$ cat config.mk
export PLATFORM = asap7
export DESIGN_NAME = noaa_stats_engine
export DESIGN_NICKNAME = d
export VERILOG_FILES = /design/src/rtl/noaa_pkg.sv /design/src/rtl/noaa_stats_engine_seq_divider.sv /design/src/rtl/noaa_stats_engine.sv
export SDC_FILE = /design/constraint.sdc
export NUM_CORES = 2
export LEC_CHECK = 0
export ABC_CLOCK_PERIOD_IN_PS = 2690
export BUFFER_PORTS_ARGS = -buffer_cell BUFx4_ASAP7_75t_R
export CAP_MARGIN = 0
export CORE_UTILIZATION = 48
export CORNER = TC
export CTS_BUF_LIST = BUFx4_ASAP7_75t_R BUFx8_ASAP7_75t_R BUFx16f_ASAP7_75t_R
export DETAILED_ROUTE_END_ITERATION = 10
export HOLD_SLACK_MARGIN = 15.0
export PLACE_DENSITY = 0.69
export SYNTH_ARGS = -nofsm -noshare
export SYNTH_HDL_FRONTEND = slang
export SYNTH_SLANG_ARGS = --single-unit
$ cat constraint.sdc
# times in ps, capacitances in fF
create_clock -name CLK -period 2690 [get_ports CLK]
set_input_delay 807 -clock CLK [delete_from_list [all_inputs] [get_ports CLK]]
set_output_delay 807 -clock CLK [all_outputs]
set_load 1 [all_outputs]
$ cat src/rtl/noaa_pkg.sv
// Shared definitions for the NOAA statistics engine: defaults, output-select codes,
// the width helper and the sequencing state type.
package noaa_pkg;

   localparam int TEMP_WIDTH_DEF = 12;
   localparam int N_SAMPLES_DEF  = 14;

   localparam logic AVG = 1'b0;
   localparam logic SD  = 1'b1;

   function automatic int clog2(input int value);
      int result;
      result = 0;
      for (int i = 0; i < 31; i++) begin
         if ((1 << i) < value) begin
            result = i + 1;
         end
      end
      return result;
   endfunction

   typedef enum logic [2:0] {
      IDLE,
      UPDATE,
      DIV_MEAN,
      DIV_SQ,
      VAR,
      SQRT,
      FIN
   } state_e;

endpackage

$ cat src/rtl/noaa_stats_engine_seq_divider.sv
// Restoring unsigned divider, one quotient bit per cycle. The first bit is resolved on
// the start edge, so the quotient is valid (done pulses) exactly W cycles after start.
module seq_divider
   import noaa_pkg::*;
#(
   parameter int W = 28
) (
   input  logic         clk,
   input  logic         srst,
   input  logic         start,
   input  logic [W-1:0] dividend,
   input  logic [W-1:0] divisor,
   output logic         busy,
   output logic         done,
   output logic [W-1:0] quotient
);

   localparam int CNTW = clog2(W + 1);

   logic [W-1:0]    rem_q, rem_d;
   logic [W-1:0]    quo_q, quo_d;
   logic [W-1:0]    dvs_q, dvs_d;
   logic [CNTW-1:0] cnt_q, cnt_d;
   logic            done_q, done_d;

   logic [W-1:0] src_rem;
   logic [W-1:0] src_quo;
   logic [W-1:0] src_dvs;
   logic [W:0]   trial;
   logic         q_bit;

   always_comb begin
      src_rem = start ? '0 : rem_q;
      src_quo = start ? dividend : quo_q;
      src_dvs = start ? divisor : dvs_q;
      trial   = {src_rem, src_quo[W-1]};
      q_bit   = 1'b0;
      rem_d   = rem_q;
      quo_d   = quo_q;
      dvs_d   = dvs_q;
      cnt_d   = cnt_q;
      done_d  = 1'b0;
      if (start || (cnt_q != '0)) begin
         if (trial >= {1'b0, src_dvs}) begin
            rem_d = W'(trial - {1'b0, src_dvs});
            q_bit = 1'b1;
         end else begin
            rem_d = trial[W-1:0];
         end
         quo_d  = {src_quo[W-2:0], q_bit};
         dvs_d  = src_dvs;
         cnt_d  = start ? CNTW'(W - 1) : cnt_q - 1'b1;
         done_d = (cnt_d == '0);
      end
   end

   always_ff @(posedge clk) begin
      if (srst) begin
         rem_q  <= '0;
         quo_q  <= '0;
         dvs_q  <= '0;
         cnt_q  <= '0;
         done_q <= 1'b0;
      end else begin
         rem_q  <= rem_d;
         quo_q  <= quo_d;
         dvs_q  <= dvs_d;
         cnt_q  <= cnt_d;
         done_q <= done_d;
      end
   end

   assign busy     = (cnt_q != '0);
   assign done     = done_q;
   assign quotient = quo_q;

endmodule

$ cat src/rtl/noaa_stats_engine.sv
// Self-timed temperature sampler keeping a sliding window of N_SAMPLES readings and
// reporting its floor mean and floor population standard deviation.
module noaa_stats_engine
   import noaa_pkg::*;
#(
   parameter int TEMP_WIDTH    = TEMP_WIDTH_DEF,
   parameter int N_SAMPLES     = N_SAMPLES_DEF,
   parameter int SAMPLE_PERIOD = 128
) (
   input  logic                  CLK,
   input  logic                  RESET,
   input  logic                  MODE,
   input  logic [TEMP_WIDTH-1:0] TN,
   output logic                  SAMPLE,
   output logic                  DONE,
   output logic                  FULL,
   output logic [TEMP_WIDTH-1:0] AVG_SD
);

   localparam int CW    = clog2(N_SAMPLES + 1);
   localparam int SUM_W = TEMP_WIDTH + CW;
   localparam int SQ_W  = 2 * TEMP_WIDTH + CW;
   localparam int LAT   = 2 * SQ_W + TEMP_WIDTH + 3;
   localparam int PW    = clog2(SAMPLE_PERIOD);
   localparam int PTRW  = clog2(N_SAMPLES);
   localparam int SCW   = clog2(TEMP_WIDTH) + 1;

   generate
      if (SAMPLE_PERIOD <= LAT + 1) begin : g_bad_period
         $error("SAMPLE_PERIOD must exceed LAT+1");
      end
      if ((N_SAMPLES < 2) || (N_SAMPLES > 64)) begin : g_bad_depth
         $error("N_SAMPLES must lie in 2..64");
      end
   endgenerate

   state_e state_q, state_d;

   logic [PW-1:0]           per_q, per_d;
   logic [PTRW-1:0]         wp_q, wp_d;
   logic [CW-1:0]           count_q, count_d;
   logic [SUM_W-1:0]        sum_q, sum_d;
   logic [SQ_W-1:0]         sumsq_q, sumsq_d;
   logic [TEMP_WIDTH-1:0]   tn_q, tn_d;
   logic                    old_ok_q, old_ok_d;
   logic [TEMP_WIDTH-1:0]   mean_q, mean_d;
   logic [SQ_W-1:0]         qsq_q, qsq_d;
   logic [2*TEMP_WIDTH-1:0] rad_q, rad_d;
   logic [TEMP_WIDTH:0]     rem_q, rem_d;
   logic [TEMP_WIDTH-1:0]   root_q, root_d;
   logic [SCW-1:0]          sqc_q, sqc_d;
   logic [TEMP_WIDTH-1:0]   avg_q, avg_d;
   logic [TEMP_WIDTH-1:0]   sd_q, sd_d;

   logic [TEMP_WIDTH-1:0] mem_q [N_SAMPLES];
   logic [TEMP_WIDTH-1:0] rd_q;
   logic                  mem_we;

   logic                  sample_w;
   logic                  full_w;
   logic [TEMP_WIDTH-1:0] old_w;
   logic [SQ_W-1:0]       tn_ext, old_ext, mean_ext;
   logic [TEMP_WIDTH+2:0] rem_sh;
   logic [TEMP_WIDTH+2:0] trial;
   logic [TEMP_WIDTH-1:0] root_n;

   logic            div_start;
   logic [SQ_W-1:0] div_dividend;
   logic [SQ_W-1:0] div_divisor;
   logic            div_busy;
   logic            div_done;
   logic [SQ_W-1:0] div_quo;
   logic            div_fin;

   seq_divider #(
      .W(SQ_W)
   ) u_div (
      .clk     (CLK),
      .srst    (RESET),
      .start   (div_start),
      .dividend(div_dividend),
      .divisor (div_divisor),
      .busy    (div_busy),
      .done    (div_done),
      .quotient(div_quo)
   );

   assign sample_w = (per_q == '0) && !RESET;
   assign full_w   = (count_q == CW'(N_SAMPLES));
   assign div_fin  = div_done && !div_busy;
   // The slot under the pointer only holds a live sample once the window has filled.
   assign old_w    = old_ok_q ? rd_q : '0;
   assign tn_ext   = SQ_W'(tn_q);
   assign old_ext  = SQ_W'(old_w);
   assign mean_ext = SQ_W'(mean_q);

   always_ff @(posedge CLK) begin
      if (RESET) begin
         state_q <= IDLE;
      end else begin
         state_q <= state_d;
      end
   end

   always_comb begin
      state_d = state_q;
      case (state_q)
         IDLE:     if (sample_w) state_d = UPDATE;
         UPDATE:   state_d = DIV_MEAN;
         DIV_MEAN: if (div_fin) state_d = DIV_SQ;
         DIV_SQ:   if (div_fin) state_d = VAR;
         VAR:      state_d = SQRT;
         SQRT:     if (sqc_q == SCW'(TEMP_WIDTH - 1)) state_d = FIN;
         FIN:      state_d = IDLE;
         default:  state_d = IDLE;
      endcase
   end

   always_comb begin
      per_d        = (per_q == PW'(SAMPLE_PERIOD - 1)) ? '0 : per_q + 1'b1;
      wp_d         = wp_q;
      count_d      = count_q;
      sum_d        = sum_q;
      sumsq_d      = sumsq_q;
      tn_d         = tn_q;
      old_ok_d     = old_ok_q;
      mean_d       = mean_q;
      qsq_d        = qsq_q;
      rad_d        = rad_q;
      rem_d        = rem_q;
      root_d       = root_q;
      sqc_d        = sqc_q;
      avg_d        = avg_q;
      sd_d         = sd_q;
      mem_we       = 1'b0;
      div_start    = 1'b0;
      div_dividend = '0;
      div_divisor  = '0;
      rem_sh       = {rem_q, rad_q[2*TEMP_WIDTH-1 -: 2]};
      trial        = {1'b0, root_q, 2'b01};
      root_n       = root_q << 1;

      if (sample_w) begin
         tn_d     = TN;
         old_ok_d = full_w;
      end

      case (state_q)
         UPDATE: begin
            sum_d        = sum_q + SUM_W'(tn_q) - SUM_W'(old_w);
            sumsq_d      = sumsq_q + tn_ext * tn_ext - old_ext * old_ext;
            mem_we       = 1'b1;
            wp_d         = (wp_q == PTRW'(N_SAMPLES - 1)) ? '0 : wp_q + 1'b1;
            count_d      = full_w ? count_q : count_q + 1'b1;
            div_start    = 1'b1;
            div_dividend = SQ_W'(sum_d);
            div_divisor  = SQ_W'(count_d);
         end
         DIV_MEAN: begin
            if (div_fin) begin
               mean_d       = TEMP_WIDTH'(div_quo);
               div_start    = 1'b1;
               div_dividend = sumsq_q;
               div_divisor  = SQ_W'(count_q);
            end
         end
         DIV_SQ: begin
            if (div_fin) begin
               qsq_d = div_quo;
            end
         end
         VAR: begin
            rad_d  = (2*TEMP_WIDTH)'(qsq_q - mean_ext * mean_ext);
            rem_d  = '0;
            root_d = '0;
            sqc_d  = '0;
         end
         SQRT: begin
            // One root bit per cycle from the radicand's top bit pair.
            if (rem_sh >= trial) begin
               rem_d  = (TEMP_WIDTH+1)'(rem_sh - trial);
               root_n = (root_q << 1) | TEMP_WIDTH'(1);
            end else begin
               rem_d  = rem_sh[TEMP_WIDTH:0];
            end
            root_d = root_n;
            rad_d  = rad_q << 2;
            sqc_d  = sqc_q + 1'b1;
            if (sqc_q == SCW'(TEMP_WIDTH - 1)) begin
               avg_d = mean_q;
               sd_d  = root_n;
            end
         end
         default: ;
      endcase
   end

   always_ff @(posedge CLK) begin
      if (RESET) begin
         per_q    <= '0;
         wp_q     <= '0;
         count_q  <= '0;
         sum_q    <= '0;
         sumsq_q  <= '0;
         tn_q     <= '0;
         old_ok_q <= 1'b0;
         mean_q   <= '0;
         qsq_q    <= '0;
         rad_q    <= '0;
         rem_q    <= '0;
         root_q   <= '0;
         sqc_q    <= '0;
         avg_q    <= '0;
         sd_q     <= '0;
      end else begin
         per_q    <= per_d;
         wp_q     <= wp_d;
         count_q  <= count_d;
         sum_q    <= sum_d;
         sumsq_q  <= sumsq_d;
         tn_q     <= tn_d;
         old_ok_q <= old_ok_d;
         mean_q   <= mean_d;
         qsq_q    <= qsq_d;
         rad_q    <= rad_d;
         rem_q    <= rem_d;
         root_q   <= root_d;
         sqc_q    <= sqc_d;
         avg_q    <= avg_d;
         sd_q     <= sd_d;
      end
   end

   // Window storage: clearing count on reset empties it, so the array itself needs no reset.
   always_ff @(posedge CLK) begin
      if (mem_we) begin
         mem_q[wp_q] <= tn_q;
      end
      rd_q <= mem_q[wp_q];
   end

   assign SAMPLE = sample_w;
   assign DONE   = (state_q == FIN) && !RESET;
   assign FULL   = full_w;
   assign AVG_SD = (MODE == SD) ? sd_q : avg_q;

endmodule

After elaboration in Yosys (flattened, before gate mapping)

Memories as Yosys holds them, arrays and structs flattened. A register that Yosys moved wholly into a read port is not among the register bits.
Cells that the tools add are included.

Word-level logic and storage cells: 101
Memories kept: 1
RAM bits: 168
Output and inout port bits: 15
Register bits after elaboration: 279
Input bits: 15

Bitwise operators: 1
Multipliers: 3
Reduce and logical (&&, ||, !) cells: 17
Magnitude comparators: 2
$add $sub $neg: 12
Multiplexer cells: 30
Equal/unequal tests: 14

Memories:

| name  | depth | width | rd ports | clocked after Yosys merged registers in | wr ports | RTL line                | source |
|---|---|---|---|---|---|---|---|
| mem_q | 14    | 12    | 1        | 1                                       | 1        | noaa_stats_engine.sv:55 | `logic [TEMP_WIDTH-1:0] mem_q [N_SAMPLES];` |

Operators with widths:

| cell                | count |
|---|---|
| $mux 28             | 5 |
| $mul 12x12->24      | 3 |
| $pmux 28 s2         | 1 |
| $pmux 24 s2         | 1 |
| $ge 29x28->1        | 1 |
| $add 28x24->28      | 1 |
| $sub 28x24->28      | 1 |
| $sub 28x28->28      | 1 |
| $pmux 13 s2         | 1 |
| $mux 12             | 2 |
| $pmux 12 s2         | 1 |
| $sub 24x24->24      | 1 |
| $pmux 3 s6          | 1 |
| $add 16x12->16      | 1 |
| $sub 16x12->16      | 1 |
| $ge 15x14->1        | 1 |
| $mux 13             | 1 |
| $sub 13x13->13      | 1 |
| $mux 3              | 4 |
| $mux 4              | 3 |
| $pmux 5 s2          | 1 |
| $eq 3x3->1 const B  | 3 |
| $add 4x1->4 const B | 2 |
| $eq 4x4->1 const B  | 2 |
| other kinds (24)    | 39 |

Depth between registers and ports, before layout

Depth in word-level cells: 8
Mapped depth: 32
Gate-level depth less buffers: 29

By module

Synthesis repeated with hierarchy kept, for this count alone.

Cells, all modules: 4,374
Area, all modules: 533.264 sq um

By module, submodules not included:

| module            | cells an instance | area an instance (sq um) | sequential area each (sq um) | instances |
|---|---|---|---|---|
| noaa_stats_engine | 3,560             | 435.038                  | 107.600                      | 1 |
| seq_divider       | 814               | 98.225                   | 26.244                       | 1 |

Worst setup path after synthesis

Ideal clock, no wire load.

Kind: in2out
Start: input RESET
End: output DONE
Required time: 1,883.0 ps
Arrival time: 948.8 ps
Cell stages on the path: 7
Path buffers: 3
Setup slack: 934.2 ps
Path through: BUFx2 -> INVx1 -> BUFx2 -> BUFx2 -> AND2x2 -> NAND2x1 -> INVx1

Word-level cells in the longest chain between the ends: 2

Ends and longest elaborated chain:

| item              | RTL line                 | source |
|---|---|---|
| from (decl)       | noaa_stats_engine.sv:11  | `input logic RESET,` |
| $logic_not 1->1   | noaa_stats_engine.sv:243 | `assign DONE = (state_q == FIN) && !RESET;` |
| $logic_and 1x1->1 | noaa_stats_engine.sv:243 |  |
| to (decl)         | noaa_stats_engine.sv:15  | `output logic DONE,` |

No other way between the ends.

Worst setup path in the final report

Start: input RESET
End: output SAMPLE

Word-level cells in the longest chain between the ends: 2

Ends and longest elaborated chain:

| item              | RTL line                | source |
|---|---|---|
| $logic_not 1->1   | noaa_stats_engine.sv:88 | `assign sample_w = (per_q == '0) && !RESET;` |
| $logic_and 1x1->1 | noaa_stats_engine.sv:88 |  |
| to (decl)         | noaa_stats_engine.sv:14 | `output logic SAMPLE,` |

No other way between the ends.

==> Implementation_results.wiki <==
{| class="wikitable"
! Metric !! Value
|-
| Count of endpoints failing hold in the final timing report || 0
|-
| Worst path buffer plus inverter count || 4
|-
| Stages on worst setup path || 6
|-
| Iteration count of the initial detailed-routing pass || 5
|-
| Syn nets || 4616
|-
| Cell with the most instances after synthesis || INVx1
|-
| Lkg Pwr || 514 nW
|-
| Max-Cap Viols || 0
|-
| Clock tree from TritonCTS || built
|-
| Die boundary width || 35.2 um
|-
| Area taken by flip-flops and latches || 134 um2
|-
| Global-route usage over all layers || 0.101
|-
| Non-filler instance count after layout || 4439
|-
| Class of the most critical setup path || in2out
|-
| Root Buffer || BUFx8
|-
| Netlist area before placement || 529 um2
|-
| Post-Route Utilization || 0.489
|-
| Number of nets with antenna violations after detailed routing || 0
|-
| Reg-to-reg setup timing slack || 1387 ps
|-
| Buffers on Ports || 29
|-
| P per Cell Area || 3130 nW/um2
|-
| M3 layer wire length in the routed design || 5440 um
|-
| Critical Path Most Common Cell || BUFx4
|-
| Placement-stage worst setup slack || 714 ps
|-
| Post-CTS clock slew at the launch and capture registers of the worst setup and hold paths || 18 ps
|-
| Number of sinks handled by clock tree synthesis || 459
|-
| Total core area || 1090 um2
|-
| Cell count of the worst reg-to-reg path || 28
|-
| Multi-input combinational cell area || 347 um2
|-
| Number of H-tree levels || 1
|-
| Slew at the pin closest to its max-slew limit || 334 ps
|-
| Mean cell area of the mapped netlist || 0.122 um2
|-
| Final-layout fill cell count || 5478
|-
| Result of the run || finished with violations
|-
| Largest clock skew in the final design || 12.8 ps
|-
| Pin count of the biggest net entering global routing || 115
|-
| Global route total overflow || 0
|-
| Global-route wire length before repair || 16500 um
|-
| Share of the clock period used by the worst path || 0.737
|-
| Violated checks || max-slew violations
|-
| Signal arrival time at the worst endpoint || 1176 ps
|-
| Wl on M2 || 4150 um
|-
| Classification of the worst-slack hold path || reg2reg
|-
| Fmax || 504 MHz
|-
| Post-cts repair resize count || 0
|-
| Ordered cell list for the critical path || BUFx4 > INVx3 > AND4x1 > NAND2x1 > INVx1 > BUFx4
|-
| WL final || 10500 um
|-
| Yosys top cell area share || 0.253
|-
| Flip-flop and latch count after synthesis || 459
|-
| Starting Density || 0.484
|-
| Inst Count DP || 4389
|-
| CP max FO || 53
|-
| Starting DRC count in detailed routing || 826
|-
| Setup Viol. Count Final || 0
|-
| Prevailing post-synth register cell || DFFHQNx1
|-
| Instance count along the most critical hold path || 1
|-
| Sequential share of the synthesized area || 0.253
|-
| Async set-or-reset flop fraction in the synthesized netlist || 0
|-
| Area delta synth->final || 0.989%
|-
| Tmin final || 1983 ps
|-
| Number of global-route vias before repair || 31296
|-
| Total CTS buffers || 27
|-
| Setup repair after global routing missed its margin || false
|-
| Tightest hold margin || 52.4 ps
|-
| Via count || 34856
|-
| Worst-case headroom to the max-slew limit || -0.0449
|-
| Post-layout net count || 4408
|-
| Buffers from clock root to sink, at most || 3
|-
| Yosys warnings || 1
|-
| Fin worst setup slack || 707 ps
|-
| Vias per Instance || 7.85
|-
| Die height || 35.2 um
|-
| Crit Reg-Reg Startpoint || old_ok_q
|-
| Synthesized netlist cell count || 4320
|-
| Required time of the critical path || 1883 ps
|-
| Setup crit start kind || input port
|-
| Hold path startpoint || mem_q[6][11]
|-
| Final weighted congestion of routability-driven global placement || 0.575
|-
| VDD IR max || 0.00267 V
|-
| Wire length on M4 || 790 um
|-
| Hold Crit Endpoint || mem_q[6][11]
|-
| Crit-path leading delay family || buffers and inverters
|-
| Nature of the critical path endpoint || output port
|-
| Hold-fix buffers at CTS || 0
|-
| Standard cell with the maximum stage delay on the critical path || INVx3
|-
| Setup tns final || 0 ps
|-
| # diodes || 0
|-
| Post-synth cell types || 48
|-
| Post-detailed-route wirelength per cell || 2.36 um
|-
| Std cell rows || 122
|-
| Setup fix buffers added after clock tree synthesis || 0
|-
| DRC errors left || 0
|-
| Slew Limit Fails || 28
|-
| Detailed placement HPWL || 7530 um
|-
| Worst flop-to-flop path endpoint || sumsq_q[27]
|-
| Highest Signal Layer || M5
|-
| Area of the die || 1240 um2
|-
| Synth area leader || DFFHQNx1
|-
| Ratio of cells with drive above 1 in the final layout || 0.340
|-
| Clock network latency to the later pin of the worst-skew pair || 105 ps
|-
| Top area cells in the synthesized netlist || DFFHQNx1 (25%), FAx1 (11%), XNOR2x2 (7.5%), NAND2x1 (6.6%), OA21x2 (5.9%)
|-
| Biggest cell delay along the critical path || 80 ps
|-
| Top cell types by occurrence after synthesis || INVx1 (594), DFFHQNx1 (459), NAND2x1 (397)
|-
| Number of top-level pins || 30
|}
-- worst reg2reg max path: cells and delay by family, from the launching register on --
family,cells,stage delay (ps)
AOI/OAI and AO/OA,11,340
xor gates and xnor gates,1,46
adders and majority gates,7,518
buffers and inverters,4,128
DFF,1,70
and+or+nand+nor,5,190
-- flip-flops by register name, summed over array words and instances (netlist names), 13 cells and up --
name,flops
qsq_q,24
mem_q,168
sum_q,16
u_div.quotient,28
sumsq_q,28
rad_q,24
u_div.rem_q,28
u_div.dvs_q,28
rem_q,13
-- cell families after synthesis --
family | share of synthesized area
AND/OR/NAND/NOR | 0.206
AO/OA/AOI/OAI | 0.209
XOR/XNOR | 0.105
adder cells (fa/ha/maj) | 0.136
buffers and inverters | 0.0914
flip-flops | 0.253
-- area by class of cell --
class	instances	share of cell area
tap	306	0.0167
inverter	595	0.0488
clock inverter	18	0.00469
multi-input combinational	2964	0.649
clock buffer	32	0.0181
sequential	459	0.251
timing repair buffer	65	0.0119
-- power breakdown --
| group | switching (mW) | internal [mW] |
|---|---|---|
| clock network | 0.0805 | 0.0806 |
| registers | 0.0351 | 0.248 |
| logic | 0.561 | 0.668 |
| total | 0.676 | 0.997 |
-- metrics by stage --
step / area, um2 / total power, mW
2_1_floorplan: 529 / 1.43
3_3_place_gp: 522 / 1.51
3_5_place_dp: 522 / 1.52
4_1_cts: 534 / 1.68
5_1_grt: 534 / 1.74
6_report: 534 / 1.67
-- worst max path at each step --
stage,start,end
after global routing,RESET,SAMPLE
after CTS,RESET,SAMPLE
after detailed placement,RESET,SAMPLE
after floorplan,RESET,DONE
after global placement,RESET,SAMPLE
final,RESET,SAMPLE
-- per-layer routing --
metal | vias up | global-route usage
M7 | - | 0
M6 | 0 | 0
M5 | 0 | 0.00876
M4 | 71 | 0.0123
M3 | 1633 | 0.218
M2 | 20090 | 0.250
M1 | 13062 | -
-- layout by cell type (no fill, tap or decap), types with 35 or more instances in the layout --
cell type,synthesis,routed
INVx1,594,593
AOI21x1,46,46
AO32x1,37,37
OA21x2,306,306
FAx1,281,281
MAJx2,112,112
XNOR2x2,246,246
OA211x2,223,223
OR2x2,119,119
DFFHQNx1,459,455
AND3x1,71,71
OAI22x1,35,35
NAND2x1,397,397
AND2x2,139,139
OR3x1,205,205
NOR2x1,235,235
OAI21x1,38,38
AO21x1,228,227
XOR2x2,97,97
Power figures use the tool's default switching activity.
